`src/rtl/mips_defs.sv`:
```
// Shared encodings for the MIPS pipeline: writeback source select and load kinds.
// Also holds the packed layout of the M/W pipeline register.
package mips_defs;

  localparam logic [1:0] WSEL_ALU = 2'b00;
  localparam logic [1:0] WSEL_MEM = 2'b01;
  localparam logic [1:0] WSEL_PC8 = 2'b10;
  localparam logic [1:0] WSEL_RSV = 2'b11;

  localparam logic [2:0] LD_W  = 3'b000;
  localparam logic [2:0] LD_B  = 3'b001;
  localparam logic [2:0] LD_BU = 3'b010;
  localparam logic [2:0] LD_H  = 3'b011;
  localparam logic [2:0] LD_HU = 3'b100;

  // Contents of the W stage; an all-zero value is a bubble.
  typedef struct packed {
    logic        valid;
    logic        regwrite;
    logic [4:0]  wa;
    logic [31:0] alu;
    logic [31:0] dm;
    logic [31:0] pc8;
    logic [1:0]  wsel;
    logic [2:0]  ldtype;
  } w_reg_t;

endpackage

```
`src/rtl/load_ext.sv`:
```
// Selects the addressed byte/halfword lane of a little-endian memory word and extends it.
// Purely combinational so the M stage can reuse it for load forwarding.
module load_ext
  import mips_defs::*;
(
  input  logic [31:0] dm,
  input  logic [1:0]  offset,
  input  logic [2:0]  ldtype,
  output logic [31:0] data
);

  logic [7:0]  byte_sel;
  logic [15:0] half_sel;

  always_comb begin
    // NOTE: every signal written here gets a value before the case, so no path can infer a latch.
    byte_sel = dm[8*offset +: 8];
    half_sel = offset[1] ? dm[31:16] : dm[15:0];
    data     = dm;
    case (ldtype)
      LD_B:    data = {{24{byte_sel[7]}}, byte_sel};
      LD_BU:   data = {24'h0, byte_sel};
      LD_H:    data = {{16{half_sel[15]}}, half_sel};
      LD_HU:   data = {16'h0, half_sel};
      default: data = dm;  // lw and reserved codes pass the word through
    endcase
  end

endmodule

```
`src/rtl/wb_stage.sv`:
```
// Writeback stage: M/W pipeline register, GRF write-port generation and a retired counter.
// Stall holds W, clr loads a bubble, and reset clears everything asynchronously.
module wb_stage
  import mips_defs::*;
(
  input  logic        clk,
  input  logic        rst,
  input  logic        en,
  input  logic        clr,
  input  logic        m_valid,
  input  logic        m_regwrite,
  input  logic [4:0]  m_wa,
  input  logic [31:0] m_alu,
  input  logic [31:0] m_dm,
  input  logic [31:0] m_pc8,
  input  logic [1:0]  m_wsel,
  input  logic [2:0]  m_ldtype,
  output logic        w_valid,
  output logic        regwrite,
  output logic [4:0]  wa,
  output logic [31:0] wd,
  output logic [31:0] pc8,
  output logic [31:0] retired
);

  w_reg_t      w_q;
  w_reg_t      m_word;
  logic [31:0] retired_q;
  logic [31:0] load_data;

  assign m_word = '{valid:    m_valid,
                    regwrite: m_regwrite,
                    wa:       m_wa,
                    alu:      m_alu,
                    dm:       m_dm,
                    pc8:      m_pc8,
                    wsel:     m_wsel,
                    ldtype:   m_ldtype};

  // NOTE: state updates use non-blocking assignments so every register samples pre-edge values.
  always_ff @(posedge clk or posedge rst) begin
    if (rst) begin
      w_q       <= '0;
      retired_q <= '0;
    end else if (clr) begin
      w_q <= '0;
    end else if (en) begin
      // An invalid M slot still loads as a full bubble, not a half-valid entry.
      w_q <= m_valid ? m_word : '0;
      if (m_valid) retired_q <= retired_q + 32'd1;
    end
  end

  load_ext u_load_ext (
    .dm     (w_q.dm),
    .offset (w_q.alu[1:0]),
    .ldtype (w_q.ldtype),
    .data   (load_data)
  );

  always_comb begin
    wd = '0;
    case (w_q.wsel)
      WSEL_ALU: wd = w_q.alu;
      WSEL_MEM: wd = load_data;
      WSEL_PC8: wd = w_q.pc8;
      default:  wd = '0;
    endcase
  end

  // $0 is hardwired; suppress the write here so grf never sees it.
  assign regwrite = w_q.valid & w_q.regwrite & (w_q.wa != 5'd0);
  assign w_valid  = w_q.valid;
  assign wa       = w_q.wa;
  assign pc8      = w_q.pc8;
  assign retired  = retired_q;

endmodule

```
`config.mk`:
```
export PLATFORM = ihp-sg13g2
export DESIGN_NAME = wb_stage
export DESIGN_NICKNAME = d
export VERILOG_FILES = /design/src/rtl/mips_defs.sv /design/src/rtl/load_ext.sv /design/src/rtl/wb_stage.sv
export SDC_FILE = /design/constraint.sdc
export NUM_CORES = 1
export LEC_CHECK = 0
export BUFFER_PORTS_ARGS = -buffer_cell sg13g2_buf_4
export CAP_MARGIN = 30
export CELL_PAD_IN_SITES_DETAIL_PLACEMENT = 1
export CELL_PAD_IN_SITES_GLOBAL_PLACEMENT = 2
export CORE_UTILIZATION = 31
export CTS_BUF_LIST = sg13g2_buf_16
export CTS_CLUSTER_DIAMETER = 60
export DETAILED_ROUTE_END_ITERATION = 12
export GPL_TIMING_DRIVEN = 0
export HOLD_SLACK_MARGIN = 0.15
export PLACE_DENSITY = 0.9
export SYNTH_ARGS = -nofsm -noshare
export SYNTH_HDL_FRONTEND = slang
export SYNTH_SLANG_ARGS = --single-unit
```
`constraint.sdc`:
```
create_clock -name clk -period 2.46 [get_ports clk]
set_input_delay 0 -clock clk [delete_from_list [all_inputs] [get_ports clk]]
set_output_delay 0 -clock clk [all_outputs]
set_load 0.03 [all_outputs]
```
======== After elaboration in Yosys (flattened, before gate mapping) ========
Index checks and enable logic that the tools add are counted.
word-level totals
  register bits after elaboration ......... 140
  output and inout bits ................... 103
  bits of input ports ..................... 112
cells by class
  eq/ne operators ......................... 6
  reductions and logical operators ........ 4
  $add $sub $neg .......................... 1
  muxes and demuxes ....................... 6
  shifts and indexed selects .............. 1
  bitwise operators ....................... 3
operators by type and width
  cell                                                                    count
  108-bit 2-to-1 mux                                                      3
  32-bit one-hot mux with 4 select lines                                  1
  32-bit one-hot mux with 3 select lines                                  1
  32-bit by 1-bit adder with 32-bit output (second input constant)        1
  32-bit by 6-bit variable part select with 8-bit output                  1
  16-bit 2-to-1 mux                                                       1
  3-bit by 2-bit equality test with 1-bit output (second input constant)  2
  5-bit nonzero test                                                      1
  3-bit by 1-bit equality test with 1-bit output (second input constant)  1
  3-bit equality test (second input constant)                             1
  3-bit AND reduction                                                     1
  1-bit AND                                                               2
  2-bit by 1-bit equality test with 1-bit output (second input constant)  1
  2-bit equality test (second input constant)                             1
  2-bit zero test                                                         1
  2-bit nonzero test                                                      1
  1-bit inverter                                                          1

======== Depth between registers and ports, before layout ========
Gate-level depths: netlist of the first run.
  depth after elaboration ................. 3
  gate-level depth with buffers ........... 8

======== Modules after synthesis ========
From an unflattened synthesis of the first run, not the netlist that was laid out.
second synthesis, totals
  cells, all modules ...................... 852
  area total of the unflattened synthesis .. 13,258.7 µm²
by module, submodules not included
  module    area each (µm²)  instances  cells an instance  seq. area each (µm²)
  wb_stage  11,392.2         1          656                6,858.4
  load_ext  1,866.5          1          196                0.0

======== Least setup slack after synthesis of the first run ========
Ideal clock, no wire load.
  path kind ............................... reg2reg
  start ................................... register retired_q[7], in the netlist retired[7]
  end ..................................... register retired_q[29], in the netlist retired[29]
  period minus slack after synthesis ...... 1.336 ns
  data required time ...................... 2.334 ns
  path slack .............................. 1.124 ns
  library setup time ...................... 0.126 ns
  path buffers ............................ 1
  arrival ................................. 1.210 ns
  stages on the path, launching flop included .. 7
  cells stage by stage .................... dfrbpq_1 and4_1 nand4_1 nor4_2 buf_8 nand4_1 xnor2_1
between the ends
  word-level cells in the longest chain between the ends .. 1
RTL lines
  element                                   line            source
  start: declaration                        wb_stage.sv:28  logic [31:0] retired_q;
  start signal: assignment                  wb_stage.sv:50  if (m_valid) retired_q <= retired_q + 32'd1;
  32-bit by 1-bit adder with 32-bit output  wb_stage.sv:50
Every way passes these cells.
A chain may end at the register's enable or synchronous reset.

======== Worst setup path in the final report of the first run ========
  start ................................... register w_q[2] in the netlist's numbering
  end ..................................... output port wd[26]
between the ends
  word-level cells in the longest chain between the ends .. 3
  elaborated cells between the ends (all ways) .. 6
RTL lines
  element                                            line            source
  start: declaration                                 wb_stage.sv:26  w_reg_t w_q;
  start signal: assignment                           wb_stage.sv:49  w_q <= m_valid ? m_word : '0;
  3-bit equality test, or another cell as far along  load_ext.sv:20  case (ldtype)
  32-bit one-hot mux with 4 select lines (*)         load_ext.sv:20
  32-bit one-hot mux with 3 select lines (*)         wb_stage.sv:63  case (w_q.wsel)
  end: declaration                                   wb_stage.sv:21  output logic [31:0] wd,
Mark *: on every way between the ends. The rest lies on a longest branch, timed or not.

==> results of run 1 <==
-- worst max-delay path by stage --
stage,end,slack [ps],depth (start not counted)
2_1_floorplan,pc8[0],1030,1
6_report,wd[26],430,11
3_3_place_gp,pc8[11],410,2
5_1_grt,wd[2],290,9
4_1_cts,wd[2],460,9
3_5_place_dp,wd[2],780,9
-- cells in the mapped netlist, types with 6 or more instances --
library cell | number | share of area
xor2_1 | 7 | 0.0081
nor2_1 | 13 | 0.0075
xnor2_1 | 27 | 0.031
a21oi_1 | 27 | 0.019
nor2b_1 | 6 | 0.0043
inv_1 | 117 | 0.050
and3_1 | 6 | 0.0060
nand2_1 | 55 | 0.032
nand3_1 | 15 | 0.011
buf_1 | 81 | 0.047
o21ai_1 | 23 | 0.017
nand4_1 | 13 | 0.011
mux2_1 | 24 | 0.035
a22oi_1 | 143 | 0.12
and2_1 | 15 | 0.011
dfrbpq_1 | 140 | 0.54
buf_2 | 9 | 0.0065
-- layout make-up --
| type | instances | share of cell area |
|---|---|---|
| Buffer | 95 | 0.0370 |
| Clock buffer | 49 | 0.109 |
| Timing Repair Buffer | 391 | 0.265 |
| Sequential cell | 140 | 0.338 |
| Multi-Input combinational cell | 404 | 0.216 |
| Inverter | 117 | 0.0315 |
| Clock inverter | 12 | 0.00322 |
-- registers in the layout (all words and copies together), names as in the netlist --
register	flops
pc8	32
wa	5
w_q	70
w_valid	1
retired	32
-- kinds of logic after synthesis --
logic type / count (synthesis) / share of synthesized area
multiplexers: 25 / 0.0375
AO/OA/AOI/OAI: 201 / 0.168
AND/OR/NAND/NOR: 144 / 0.102
XOR/XNOR: 34 / 0.0391
flip-flops: 140 / 0.544
buffers and inverters: 212 / 0.110
-- cells in the final DEF, fill, tap and decap left out, types with 15 or more instances in the layout --
cell type	count
a21oi_1	27
a22oi_1	143
and2_1	15
buf_1	148
buf_16	49
buf_4	218
dfrbpq_1	140
dlygate4sd3_1	110
inv_1	128
mux2_1	24
nand2_1	55
nand3_1	15
o21ai_1	23
xnor2_1	27
-- metrics by stage --
stage / cells / setup WS (ps) / instance area (um^2)
floorplan: 756 / 1030 / 12600
global placement: 970 / 412 / 15700
detailed placement: 1037 / 785 / 16200
CTS: 1208 / 459 / 20300
global route: 1208 / 293 / 20300
finish: 1208 / 426 / 20300
-- power by group --
| group | total [mW] | internal [mW] | switching, mW |
|---|---|---|---|
| clock | 3.93 | 2.90 | 1.03 |
| sequential | 3.29 | 3.22 | 0.0676 |
| combinational | 0.723 | 0.366 | 0.357 |
| total | 7.94 | 6.48 | 1.46 |
-- routing by layer --
layer	vias to the layer above	part of all wire	GRT usage	wire (um)
Metal5	-	0.0021	0.000500	95
Metal1	3586	-	-	-
Metal4	6	0.049	0.00496	2180
Metal2	3608	0.54	0.276	24300
Metal3	260	0.41	0.155	18400
-- worst max-delay path: stages (launching register included) --
cell and delay (ps):
dfrbpq_1 160, buf_2 70, buf_1 160, inv_1 160, xnor2_1 240, and2_1 140
buf_2 130, buf_4 120, buf_1 190, a22oi_1 140, nand2_1 90, buf_4 130
==> flow_summary.ini, run 1 <==
[cells_and_area]
design.final.nets = 1310
filler_cells_inserted = 2624
area.growth.synth_to_final_pct = 60.8
post_route_utilization = 0.504
drive_above_1_share = 0.233
antenna-diode-count = 0
sequential_standard_cell_area_um2 = 6860
multiInputGateArea_um2 = 4380

[logic_synthesis]
primary_ff_master_synth = dfrbpq_1
syn_area_per_cell_um2 = 16.7
synth.net_count = 868
post_synth_num_cell_types = 31
mappedNetlistArea_um2 = 12600
synth_seq_cells = 140
netlist_instances = 756
seq_area_frac_synth = 0.544
ys_warn_count = 1

[sta]
worst_clock_skew_ps = 2.65
post-route-period-util = 0.827
timing.max_slew.rel_slack = 0.848
final-max-slew-violation-count = 0
final.min_clock_period_ps = 2030
tns_ps = 0
number_of_max_fanout_violations_in_the_final_report = 1
final-hold-violation-count = 0
clock.fmax_ghz = 0.492
setup_viol_count_final = 0
timing.hold.ws_ps = 195
rsz0062_at_grt = no
transition_time_at_the_pin_with_the_least_slew_margin_ps = 381

[detailed_routing]
totalWireLength_um = 44900
post_route_antenna_net_violation_count = 0
overall_via_count_from_detail_route = 7460
detail_route.wl_per_cell_um = 37.2
drt_first_iter_violations = 504
drcViolationCount = 0
routed_via_density = 6.18
detail_route.first_pass.iterations = 4

[cts]
worst_skew_pair.late_latency_ps = 280
clock_tree_from_tritoncts = built
postCtsSetupBuffers = 0
postCtsResizedCells = 0
cts_htree_levels = 5
clockBufferDepth = 3
cts_buffers = 49
numClockSinks = 140
clkSlewWorstSetupHoldPaths_ps = 20
cts.root.buffer_cell = buf_16
cts_hold_buffers = 110

[die]
nWellTaps = 0
floorplan.core_area_um2 = 40300
die_w_um = 237
fp.dieArea_um2 = 56100
dieHeight_um = 237
floorplan.initialDensity = 0.313
design.portCount = 215
rows = 53

[worst_setup_path]
critPathCaptureType = output pin
required_ps = 2460
rr_worst_depth = 7
critical_path_arrival_ps = 2030
crit_path_max_fanout = 8
critical_path.reg2reg.endpoint = retired[29]
timing.critical_path.from_type = register
r2r-start = retired[7]
worst-r2r-setup-slack_ps = 810
path_class = reg2out
crit_start = w_q[2]

[grt]
antenna_found_initial = 0
track_usage = 0.106
grt_pass1_vias = 7848
grt_first_pass_wirelength_um = 65000
grt-ovfl-total = 0
pin_count_of_the_biggest_net_entering_global_routing = 17

[placement]
detailedPlacementHpwl_um = 33000
gp_congestion = 0.575
port-buffer-count = 214

[min_path]
number_of_stages_on_the_worst_hold_path = 6
holdPathEnd = wa[3]
hp-class = in2reg
hold_path.startpoint = en

[pwr]
pwr_density_cell_nw_per_um2 = 391
total_power_mw = 7.94
power.static_leakage_nw = 1330
ir_worst_vdd_uv = 9280

[run_status]
violations = fanout limit
status = finished, violations left

[run]
max_cap_viol_count = 0
Power figures use the tool's default switching activity.
==> run 2, diff against run 1 <==
--- a/config.mk
+++ b/config.mk
@@ -9,13 +9,13 @@
 export CAP_MARGIN = 30
 export CELL_PAD_IN_SITES_DETAIL_PLACEMENT = 1
 export CELL_PAD_IN_SITES_GLOBAL_PLACEMENT = 2
-export CORE_UTILIZATION = 31
+export CORE_UTILIZATION = 34
 export CTS_BUF_LIST = sg13g2_buf_16
 export CTS_CLUSTER_DIAMETER = 60
 export DETAILED_ROUTE_END_ITERATION = 12
 export GPL_TIMING_DRIVEN = 0
 export HOLD_SLACK_MARGIN = 0.15
-export PLACE_DENSITY = 0.9
+export PLACE_DENSITY = 0.94
 export SYNTH_ARGS = -nofsm -noshare
 export SYNTH_HDL_FRONTEND = slang
 export SYNTH_SLANG_ARGS = --single-unit
==> constraint.sdc (replaced) <==
create_clock -name clk -period 1.9 [get_ports clk]
set_input_delay 0 -clock clk [delete_from_list [all_inputs] [get_ports clk]]
set_output_delay 0 -clock clk [all_outputs]
set_load 0.03 [all_outputs]
==> run 2 against run 1 <==
Effect of this change:
- the flow still finishes with violations (fanout limit)
- die area down 7.5%
- first-iteration DRC count increased by 10%
- clock-buffer cell count stayed put
- routed wire length grew 1.5%
- critical path type is now in2reg
- sequential power up 30%
- register-to-register slack got worse by 580 ps
- highest routed layer unchanged
- global-route usage grew 1.1 points
- final area rose by 0.21%
- combinational power grew 31%
==> flow_summary.ini, run 2 (same netlist as run 1, synthesis figures left out) <==
[run_status]
status = finished, violations left
violations = fanout limit

[min_path]
hp-class = in2reg
hold_path.startpoint = en
number_of_stages_on_the_worst_hold_path = 6
holdPathEnd = wa[3]

[cells_and_area]
final_cell_area_um2 = 20300
largest_register_ff_count = 70
drive_above_1_share = 0.239
design.final.nets = 1315
sequential_standard_cell_area_um2 = 6860
max_flop_register = w_q
layout.cells.most_common_list = 218 x buf_4, 148 x buf_1, 143 x a22oi_1
area.growth.synth_to_final_pct = 61.2
post_route_utilization = 0.561
most_frequent_standard_cell_in_the_layout_excluding_fill_and_tap_cells = buf_4
antenna-diode-count = 0
filler_cells_inserted = 2341
multiInputGateArea_um2 = 4380

[grt]
grt-ovfl-total = 0
track_usage = 0.116
grt_first_pass_wirelength_um = 66300
antenna_found_initial = 1
grt_pass1_vias = 7999
pin_count_of_the_biggest_net_entering_global_routing = 17

[detailed_routing]
detail_route.first_pass.iterations = 5
post_route_antenna_net_violation_count = 0
detail_route.wirelength.metal2_um = 24500
overall_via_count_from_detail_route = 7629
metal4WireLength_um = 2790
routed.top_layer = Metal5
totalWireLength_um = 45600
detail_route.wl_per_cell_um = 37.6
drcViolationCount = 0
routed_via_density = 6.29
routed-wl-metal3_um = 18300
drt_first_iter_violations = 555

[sta]
setup_viol_count_final = 0
number_of_max_fanout_violations_in_the_final_report = 1
fin_ws_ps = 99.8
worst_clock_skew_ps = 3.66
post-route-period-util = 0.947
final-max-slew-violation-count = 0
timing.max_slew.rel_slack = 0.864
clock.fmax_ghz = 0.555
transition_time_at_the_pin_with_the_least_slew_margin_ps = 341
final-hold-violation-count = 0
final.min_clock_period_ps = 1800
rsz0062_at_grt = no
timing.hold.ws_ps = 199

[pwr]
power.share.sequential = 0.412
ir_worst_vdd_uv = 10700
internal-power_mw = 8.40
power.share.clock = 0.496
power.share.combinational = 0.091
total_power_mw = 10.4
switching_share = 0.189
power.static_leakage_nw = 1070
pwr_density_cell_nw_per_um2 = 509
p_switching_mw = 1.95

[cts]
clock_tree_from_tritoncts = built
worst_skew_pair.late_latency_ps = 290
cts_buffers = 49
clockBufferDepth = 3
clkSlewWorstSetupHoldPaths_ps = 20
numClockSinks = 140
cts_htree_levels = 5
cts.root.buffer_cell = buf_16

[die]
design.portCount = 215
floorplan.core_area_um2 = 36300
dieHeight_um = 228
nWellTaps = 0
rows = 50
die_w_um = 228
fp.dieArea_um2 = 51800
floorplan.initialDensity = 0.348

[placement]
port-buffer-count = 214
cell_area_after_placement_um2 = 16200
pre_cts_slack_ps = 202
gp_congestion = 0.558
detailedPlacementHpwl_um = 32900

[worst_setup_path]
r2r-start = retired[13]
critical_path_arrival_ps = 1960
critical_path.top_delay_family = buffers and inverters
crit_path_top_delay_cell = dlygate4sd3_1
path_class = in2reg
critPathCaptureType = register
cp_cell_sequence = dlygate4sd3_1 > buf_4 > nand3b_1 > dlygate4sd3_1 > buf_4 > or3_1 > nor4_2 > buf_8 > buf_2 > nand4_1 > xnor2_1
timing.critical_path.from_type = primary input
worst-r2r-setup-slack_ps = 230
critical_path.reg2reg.endpoint = retired[29]
rr_worst_depth = 8
slowest_stage_delay_on_critical_path_ps = 410
crit_path_max_fanout = 8
required_ps = 2060
cp_num_buf_inv = 6

[run]
max_cap_viol_count = 0
[run 2: changes by cell type in the layout (fill, tap and decap cells not counted)]
| cell | before | now |
|---|---|---|
| nor2b_1 | 6 | 5 |
| buf_2 | 9 | 15 |
| dlygate4sd3_1 | 110 | 109 |
| inv_1 | 128 | 127 |
| nor2b_2 | 0 | 1 |
| inv_2 | 1 | 2 |
[run 2: final cells by class]
cell class,instances,area share
sequential,140,0.337
timing repair buffer,396,0.267
multi-input combinational,404,0.215
clock buffer,49,0.109
buffer,95,0.0370
inverter,117,0.0315
clock inverter,12,0.00321
[run 2: how the worst max path moves through the flow]
stage	from	to	slack, ps	cells after the start
floorplan	rst	pc8[0]	470	1
global placement	rst	pc8[7]	-140	2
detailed placement	retired[6]	retired[29]	200	7
CTS	w_q[2]	wd[30]	40	11
global route	w_q[2]	wd[21]	9	11
finish	m_valid	retired[29]	100	11
[run 2: timing repair]
| action | CTS | global route |
|---|---|---|
| setup endpoints to repair | 8 | 25 |
| endpoints found under the hold margin | 114 | 0 |
| setup buffers | 1 | 4 |
| hold buffers | 109 | 0 |
| resized for setup | 0 | 7 |
| pin swaps | 1 | 2 |
[run 2: layer usage]
layer   track usage  vias up
Metal5            0        -
Metal4      0.00894        6
Metal3        0.166      324
Metal2        0.307     3702
Metal1            -     3597
[run 2: worst register-to-register path: stages, from the launching register on]
cell      delay, ps
dfrbpq_1        230
and3_1          160
buf_1           170
nand4_1         170
nor4_2          250
buf_8           140
buf_2           130
nand4_1         160
xnor2_1         130
[run 2: through the flow]
stage / std cells / TNS (ps)
after floorplan: 756 / 0
after global placement: 970 / -12630
after detailed placement: 1038 / 0
after CTS: 1209 / 0
after global routing: 1213 / 0
final: 1213 / 0
[run 2: power by group through the flow]
stage	sequential [mW]	combinational [mW]	clock [mW]
after floorplan	4.31	0.312	0
after global placement	4.30	0.713	0
after detailed placement	4.29	0.766	0
after CTS	4.26	0.929	5.09
after global routing	4.28	1.00	5.30
final	4.27	0.946	5.14
==> run 3, diff against run 2 <==
--- a/config.mk
+++ b/config.mk
@@ -13,7 +13,7 @@
 export CTS_BUF_LIST = sg13g2_buf_16
 export CTS_CLUSTER_DIAMETER = 60
 export DETAILED_ROUTE_END_ITERATION = 12
-export GPL_TIMING_DRIVEN = 0
+export GPL_TIMING_DRIVEN = 1
 export HOLD_SLACK_MARGIN = 0.15
 export PLACE_DENSITY = 0.94
 export SYNTH_ARGS = -nofsm -noshare
==> run 3 against run 2 <==
Effect of this change:
- via count down 6.1%
- cell count down 6.7%
- combinational power down 6.1%
- die area unchanged
- clock skew about the same
- utilization down 1.7 points
- non-clock buffer count down 82
- first-iteration DRC count down 24%
- the run still ends with fanout limit unresolved
- routed wire length down 8.6%
==> flow_summary.ini, run 3 (same netlist as run 1, synthesis figures left out) <==
[sta]
final-max-slew-violation-count = 0
number_of_max_fanout_violations_in_the_final_report = 1
final-hold-violation-count = 0
rsz0062_at_grt = no
timing.max_slew.rel_slack = 0.814
tns_ps = 0
worst_clock_skew_ps = 4.08
post-route-period-util = 0.907
setup_viol_count_final = 0
transition_time_at_the_pin_with_the_least_slew_margin_ps = 467
final.min_clock_period_ps = 1720
clock.fmax_ghz = 0.580

[placement]
cell_area_after_placement_um2 = 15600
detailedPlacementHpwl_um = 29000
port-buffer-count = 214
gp_congestion = 0.567
place_inst = 960

[grt]
antenna_found_initial = 0
grt-ovfl-total = 0
grt_pass1_vias = 7585
grt_first_pass_wirelength_um = 61500
pin_count_of_the_biggest_net_entering_global_routing = 17
track_usage = 0.107

[detailed_routing]
drt_first_iter_violations = 422
post_route_antenna_net_violation_count = 0
detail_route.first_pass.iterations = 4
routed-wl-metal3_um = 16500
detail_route.wl_per_cell_um = 36.9
overall_via_count_from_detail_route = 7164
detail_route.wirelength.metal2_um = 22700
drcViolationCount = 0
metal4WireLength_um = 2530
routed_via_density = 6.33
totalWireLength_um = 41700

[die]
dieHeight_um = 228
floorplan.initialDensity = 0.348
nWellTaps = 0
fp.dieArea_um2 = 51800
floorplan.core_area_um2 = 36300
die_w_um = 228
design.portCount = 215
rows = 50

[cells_and_area]
multiInputGateArea_um2 = 4380
drive_above_1_share = 0.245
filler_cells_inserted = 2275
layout.cells.most_common_list = 214 x buf_4, 143 x a22oi_1, 140 x dfrbpq_1
design.final.nets = 1233
sequential_standard_cell_area_um2 = 6860
max_flop_register = w_q
post_route_utilization = 0.543
final-instance-count-excl-fill = 1132
final_cell_area_um2 = 19700
largest_register_ff_count = 70
most_frequent_standard_cell_in_the_layout_excluding_fill_and_tap_cells = buf_4
area.growth.synth_to_final_pct = 56.2

[pwr]
total_power_mw = 10.2
power.static_leakage_nw = 1130
pwr_density_cell_nw_per_um2 = 519
ir_worst_vdd_uv = 19100

[cts]
cts_htree_levels = 5
clock_tree_from_tritoncts = built
numClockSinks = 140
cts_buffers = 49
clockBufferDepth = 3
cts.root.buffer_cell = buf_16
clkSlewWorstSetupHoldPaths_ps = 20
worst_skew_pair.late_latency_ps = 280
postCtsSetupBuffers = 0

[worst_setup_path]
timing.critical_path.from_type = register
crit_path_top_delay_cell = dfrbpq_1
rr_worst_depth = 6
required_ps = 1900
r2r-start = retired[8]
path_class = reg2out
critical_path_arrival_ps = 1720
slowest_stage_delay_on_critical_path_ps = 320
cp_cell_sequence = buf_2 > buf_1 > mux2_1 > a22oi_1 > o21ai_1 > buf_4
critical_path.top_delay_family = buffers and inverters
critPathCaptureType = output pin
worst-r2r-setup-slack_ps = 330
critical_path.reg2reg.endpoint = retired[29]
crit_path_max_fanout = 8
cp_num_buf_inv = 3

[min_path]
hp-class = in2async

[run_status]
status = finished, violations left
violations = fanout limit

[run]
max_cap_viol_count = 0
## run 3: worst min-delay path, cell delays in order
cell	delay, ps
buf_4	60
inv_2	120
buf_1	150
## run 3: layer usage
layer,track usage,part of all wire,up-vias
Metal2,0.286,0.54,3469
Metal3,0.151,0.39,267
Metal5,0,0,-
Metal1,-,-,3428
Metal4,0.00616,0.061,0
## run 3: metrics by stage
stage / hold WS, ps / worst slack [ps]
global route: 183 / 23.5
floorplan: 125 / 471
finish: 160 / 177
CTS: 155 / 187
detailed placement: 193 / 357
global placement: 190 / 433
## run 3: layout make-up
type,instances,share of cell area
Timing Repair Buffer,409,0.281
Inverter,117,0.0324
Multi-Input combinational cell,404,0.222
Clock buffer,49,0.113
Clock inverter,12,0.00331
Sequential cell,140,0.348
Antenna cell,1,0.000276
## run 3: where the power goes
group	switching, mW	internal (mW)
Clock	1.33	3.75
Combinational	0.432	0.456
Sequential	0.0975	4.17
## run 3: what timing repair did
action                    in CTS  in global routing
gates resized for setup        0                  0
hold buffers                 110                  0
hold endpoints to repair     114                  0
## run 3: worst max-delay path by stage
stage	slack [ps]	depth (start not counted)	from	end
6_report	180	6	w_q[4]	wd[2]
3_3_place_gp	430	6	retired[6]	retired[29]
5_1_grt	20	7	w_q[1]	wd[21]
3_5_place_dp	360	6	retired[8]	retired[31]
4_1_cts	190	6	w_q[4]	wd[2]
2_1_floorplan	470	1	rst	pc8[0]
